### src/rtl/transpose_pkg.sv
// Shared types and width helpers for the transposer and its row streamer.
// Element/line typedefs describe the default Q4.16, 8-element configuration.
package transpose_pkg;

  localparam int unsigned IL_DEF  = 4;
  localparam int unsigned FL_DEF  = 16;
  localparam int unsigned ROW_DEF = 8;
  localparam int unsigned COL_DEF = 8;

  // Element width of a Q IL.FL fixed-point value (sign bit counted in IL).
  function automatic int unsigned elem_width(input int unsigned il, input int unsigned fl);
    return il + fl;
  endfunction

  typedef logic signed [elem_width(IL_DEF, FL_DEF)-1:0] elem_t;
  typedef elem_t [ROW_DEF-1:0] line_t;

  typedef enum logic {
    IDLE   = 1'b0,
    STREAM = 1'b1
  } state_e;

endpackage

### src/rtl/transpose_line_mux.sv
// Combinational line selector: picks line sel_i of the held tile.
// With TRANSPOSE_STREAM_RELU_EN defined, negative elements are forced to zero.
module transpose_line_mux
  import transpose_pkg::*;
#(
  parameter  int unsigned W      = elem_width(IL_DEF, FL_DEF),
  parameter  int unsigned row    = ROW_DEF,
  parameter  int unsigned col    = COL_DEF,
  localparam int unsigned LINE_W = W * row,
  localparam int unsigned TILE_W = LINE_W * col,
  localparam int unsigned IDX_W  = $clog2(col)
) (
  input  logic [TILE_W-1:0] tile_i,
  input  logic [IDX_W-1:0]  sel_i,
  output logic [LINE_W-1:0] line_c
);

  logic [LINE_W-1:0] raw_line;

  // Compare-based select keeps out-of-range indices (non-power-of-two col) at zero.
  always_comb begin
    raw_line = '0;
    for (int k = 0; k < int'(col); k++) begin
      if (sel_i == IDX_W'(k)) begin
        raw_line = tile_i[k*LINE_W +: LINE_W];
      end
    end
  end

`ifdef TRANSPOSE_STREAM_RELU_EN
  always_comb begin
    line_c = raw_line;
    for (int m = 0; m < int'(row); m++) begin
      if (raw_line[m*W + W - 1]) begin
        line_c[m*W +: W] = '0;
      end
    end
  end
`else
  always_comb begin
    line_c = raw_line;
  end
`endif

endmodule

### src/rtl/transpose_row_streamer.sv
// Captures a transposed tile, acknowledges it with tile_taken, then streams one
// line per valid/ready beat. Optional ReLU on the output: TRANSPOSE_STREAM_RELU_EN.
module transpose_row_streamer
  import transpose_pkg::*;
#(
  parameter  int unsigned IL     = IL_DEF,
  parameter  int unsigned FL     = FL_DEF,
  parameter  int unsigned row    = ROW_DEF,
  parameter  int unsigned col    = COL_DEF,
  localparam int unsigned W      = elem_width(IL, FL),
  localparam int unsigned LINE_W = W * row,
  localparam int unsigned TILE_W = LINE_W * col,
  localparam int unsigned IDX_W  = $clog2(col)
) (
  input  logic              clk,
  input  logic              reset,
  input  logic              tile_valid,
  input  logic [TILE_W-1:0] tile_in,
  output logic              tile_taken,
  output logic              out_valid,
  input  logic              out_ready,
  output logic [LINE_W-1:0] out_data,
  output logic [IDX_W-1:0]  out_index,
  output logic              out_last,
  output logic              busy
);

  localparam logic [IDX_W-1:0] LAST_IDX = IDX_W'(col - 1);

  // col >= 2 guarantees the lingering upstream tile_valid cycle lands in STREAM.
  if (col < 2) begin : g_col_check
    $error("transpose_row_streamer: col must be >= 2");
  end

  state_e            state_q, state_d;
  logic [TILE_W-1:0] buf_q, buf_d;
  logic [IDX_W-1:0]  idx_q, idx_d;
  logic              taken_q, taken_d;
  logic [LINE_W-1:0] line_sel;
  logic              capture;
  logic              beat;

  assign capture = (state_q == IDLE) && tile_valid;
  assign beat    = (state_q == STREAM) && out_ready;

  always_ff @(posedge clk or posedge reset) begin
    if (reset) begin
      state_q <= IDLE;
    end else begin
      state_q <= state_d;
    end
  end

  always_comb begin
    state_d = state_q;
    case (state_q)
      IDLE:    if (tile_valid) state_d = STREAM;
      STREAM:  if (out_ready && (idx_q == LAST_IDX)) state_d = IDLE;
      default: state_d = IDLE;
    endcase
  end

  // Buffer, line counter and the one-cycle capture acknowledge.
  always_comb begin
    buf_d   = buf_q;
    idx_d   = idx_q;
    taken_d = 1'b0;
    if (capture) begin
      buf_d   = tile_in;
      idx_d   = '0;
      taken_d = 1'b1;
    end else if (beat) begin
      idx_d = (idx_q == LAST_IDX) ? '0 : idx_q + IDX_W'(1);
    end
  end

  always_ff @(posedge clk or posedge reset) begin
    if (reset) begin
      buf_q   <= '0;
      idx_q   <= '0;
      taken_q <= 1'b0;
    end else begin
      buf_q   <= buf_d;
      idx_q   <= idx_d;
      taken_q <= taken_d;
    end
  end

  transpose_line_mux #(
    .W   (W),
    .row (row),
    .col (col)
  ) u_line_mux (
    .tile_i (buf_q),
    .sel_i  (idx_q),
    .line_c (line_sel)
  );

  always_comb begin
    tile_taken = taken_q;
    out_valid  = 1'b0;
    busy       = 1'b0;
    out_last   = 1'b0;
    out_data   = '0;
    out_index  = idx_q;
    if (state_q == STREAM) begin
      out_valid = 1'b1;
      busy      = 1'b1;
      out_last  = (idx_q == LAST_IDX);
      out_data  = line_sel;
    end
  end

endmodule

### config.mk
export PLATFORM = ihp-sg13g2
export DESIGN_NAME = transpose_row_streamer
export DESIGN_NICKNAME = d
export VERILOG_FILES = /design/src/rtl/transpose_pkg.sv /design/src/rtl/transpose_line_mux.sv /design/src/rtl/transpose_row_streamer.sv
export SDC_FILE = /design/constraint.sdc
export NUM_CORES = 2
export LEC_CHECK = 0
export BUFFER_PORTS_ARGS = -buffer_cell sg13g2_buf_2
export CORE_ASPECT_RATIO = 0.5
export CORE_MARGIN = 30
export CORE_UTILIZATION = 30
export CTS_CLUSTER_DIAMETER = 80
export DETAILED_ROUTE_END_ITERATION = 10
export PLACE_DENSITY = 0.52
export SETUP_SLACK_MARGIN = 0.2
export SYNTH_ARGS = -nofsm -noshare
export SYNTH_HDL_FRONTEND = slang
export SYNTH_SLANG_ARGS = --single-unit
### constraint.sdc
create_clock -name clk -period 42.9 [get_ports clk]
set_input_delay 4.29 -clock clk [delete_from_list [all_inputs] [get_ports clk]]
set_output_delay 4.29 -clock clk [all_outputs]
set_load 0.01 [all_outputs]
==> impl_metrics.yaml <==
timing:
  rsz0062_at_grt: "false"
  finalHoldViolCount: 0
  finalSetupViolCount: 0
  min_period_ns: 8.37
  setup_slack_ns: 34.54
  fmax_mhz: 120
  drv_slew: 0
  maxSlewHeadroom: 0.827
  drv_fanout: 0
  fin_crit_sh: 0.195
  tightest_slew_ns: 0.435
  tns_ns: 0
  skew_ns: 0.0133
detailed_routing:
  num_vias: 43700
  routedWlPerCell_um: 63.5
  drtAntennaViolNets: 0
  wl_um: 384000
  drt_iter0_drc: 3348
  via_per_inst: 7.23
  drc: 0
  first_pass_iters: 5
place:
  place_worst_setup_slack_ns: 34.09
  dp_hpwl_um: 324000
  gp_congestion: 0.545
  port_buffers: 1450
floorplanning:
  die_h_um: 489
  core_area_um2: 367000
  start_util: 0.302
  tap-cell-count: 0
  dieArea_um2: 450000
  dieWidth_um: 919
  io_pins: 1451
  rows: 113
synthesis:
  ys_seq_area_frac: 0.569
  synth_seq_cells: 1285
  syn_inst: 4019
  avgSynthCellArea_um2: 27.5
  ys.flop_type: "dfrbpq_1"
  syn_nets: 5303
  yosysWarnings: 1
  ys_types: 32
  syn_area_um2: 111000
hold_path:
  min_delay_path_depth: 2
  min_to: "buf_q[1055]"
  min_from: "buf_q[1055]"
  hold_class: "flop to flop"
clock_network:
  cts_resized: 0
  cts_sinks: 1285
  cts_buffers: 206
  clk_pin_slew_ns: 0.02
  holdBufCountCts: 0
  clockBufferDepth: 4
  cts_tree: "done"
  post-cts-setup-buffers: 0
  htreeDepth: 5
  clock-root-buffer: "buf_16"
  insertion_delay_ns: 0.40
worst_setup_path:
  max_stage_delay_ns: 0.38
  end_kind: "flop"
  r2r_cells: 17
  cp_max_fo: 8
  r2r-start: "state_q"
  criticalPathCategory: "primary input to flop"
  cp.depth: 18
  timing.rr.end: "buf_q[215]"
  critPathLaunchType: "primary input"
  r2r_setup_slack_ns: 38.29
  path_cells: "buf_2, nor2b_1, buf_1, buf_1, buf_1, buf_1, buf_1, buf_1, buf_1, buf_1, buf_1, buf_1, buf_1, buf_1, buf_1, buf_1, buf_1, mux2_1"
  cp_common_cell: "buf_1"
  worst-path-buf-inv: 16
  critPathTopFamily: "buffers and inverters"
  critPathRequiredTime_ns: 43.18
  slowest_stage: "nor2b_1"
  cp_data_arrival_time_ns: 8.64
flow_run:
  cap_violations: 0
power_and_ir_drop:
  power_density_nw_per_um2: 41.4
  p_leak_nw: 15700
  ir_worst_vdd_mv: 1.01
status:
  status: "completed"
cells_and_area:
  multi_input_area_um2: 39900
  area_delta_synth_final_pct: 18.6
  drive_above_1_share: 0.290
  antennaDiodeCount: 0
  fin_nets: 7300
  fillers: 22300
  layout.area.seq_um2: 63000
global_routing:
  antenna_found_initial: 11
  gr-usage-all-layers: 0.104
  grt_max_degree: 9
  grt_pass1_wl_um: 498000
  grt-ovfl-total: 0
  grt_pass1_vias: 46300
worst max-delay path by stage:
| stage | start | endpoint |
|---|---|---|
| 2_1_floorplan | reset | buf_q[0] |
| 3_3_place_gp | tile_valid | buf_q[1013] |
| 3_5_place_dp | tile_valid | buf_q[215] |
| 4_1_cts | tile_valid | buf_q[215] |
| 5_1_grt | tile_valid | buf_q[215] |
| 6_report | tile_valid | buf_q[215] |
power breakdown:
| group | switching, mW | internal [mW] |
|---|---|---|
| registers | 0.236 | 2.43 |
| logic | 0.755 | 0.827 |
| clock network | 0.400 | 0.764 |
worst reg2reg max path: cells and delay by family, from the launching register on:
family                 cells  stage delay (ns)
DFF                        1             0.26
buffers and inverters     15             3.68
and+or+nand+nor            1             0.36
muxes                      1             0.21
cell type report:
| type | instances | share of cell area |
|---|---|---|
| clock buffer | 226 | 0.0778 |
| clock inverter | 6 | 0.000332 |
| inverter | 9 | 0.000442 |
| multi-input combinational | 2387 | 0.304 |
| sequential | 1285 | 0.480 |
| timing repair buffer | 2127 | 0.138 |
placed cells by master, fill, tap and decap left out:
cell type / synthesis / routed
buf_16: 36 / 224
a221oi_1: 98 / 98
buf_2: 28 / 1450
a21o_1: 92 / 92
nand2b_1: 42 / 42
a21oi_2: 56 / 56
nor2b_2: 5 / 5
buf_1: 18 / 677
buf_8: 221 / 2
nand4_1: 1 / 1
a21oi_1: 108 / 108
nand3_1: 2 / 2
nor2_1: 3 / 3
and3_1: 2 / 2
dfrbpq_1: 1285 / 1285
inv_1: 6 / 8
and2_2: 1 / 1
nand2b_2: 1 / 1
nor2b_1: 4 / 4
nand2_1: 123 / 123
nor2_2: 2 / 2
a22oi_1: 202 / 202
a21o_2: 5 / 5
mux4_1: 126 / 126
or2_1: 40 / 40
o21ai_1: 10 / 10
and2_1: 3 / 3
mux2_1: 1457 / 1457
inv_4: 1 / 2
inv_2: 2 / 5
nand3b_1: 4 / 4
through the flow:
step	util	cell area (um2)	total power, mW	instances	hold slack [ns]
floorplan	-	111000	3.91	4019	0.281
global placement	0.330	121000	4.25	5808	0.299
detailed placement	0.330	121000	4.27	5808	0.299
CTS	0.358	131000	5.43	6040	0.308
global route	0.358	131000	5.63	6040	0.319
finish	0.358	131000	5.43	6040	0.306
sequential cells by signal, indices dropped and copies added, names as in the netlist:
register and count:
out_index 3, tile_taken 1, state_q 1, buf_q 1280
layer usage:
| metal | wire length, um | track usage | part of all wire |
|---|---|---|---|
| Metal2 | 222000 | 0.280 | 0.58 |
| Metal3 | 148000 | 0.147 | 0.38 |
| Metal4 | 13700 | 0.00344 | 0.036 |
| Metal5 | 250 | 0 | 0.00065 |
synthesized netlist by cell type, drive strengths merged, types with 10 or more instances:
| cell type | instances | area (um2) |
|---|---|---|
| dfrbpq | 1285 | 63000 |
| a221oi | 98 | 1420 |
| mux4 | 126 | 4800 |
| nand2 | 123 | 893 |
| a22oi | 202 | 2190 |
| nand2b | 43 | 396 |
| o21ai | 10 | 90.7 |
| or2 | 40 | 363 |
| a21o | 97 | 1240 |
| buf | 338 | 7740 |
| a21oi | 164 | 1790 |
| mux2 | 1457 | 26400 |
cell families (layout without fill, tap and decap cells):
logic type             count (synthesis)  in the layout  synth area share
flip-flops                          1285           1285             0.569
multiplexers                        1583           1583             0.282
AO/OA/AOI/OAI                        571            571            0.0609
AND/OR/NAND/NOR                      233            233            0.0175
buffers and inverters                347           2368            0.0705
Power figures use the tool's default switching activity.
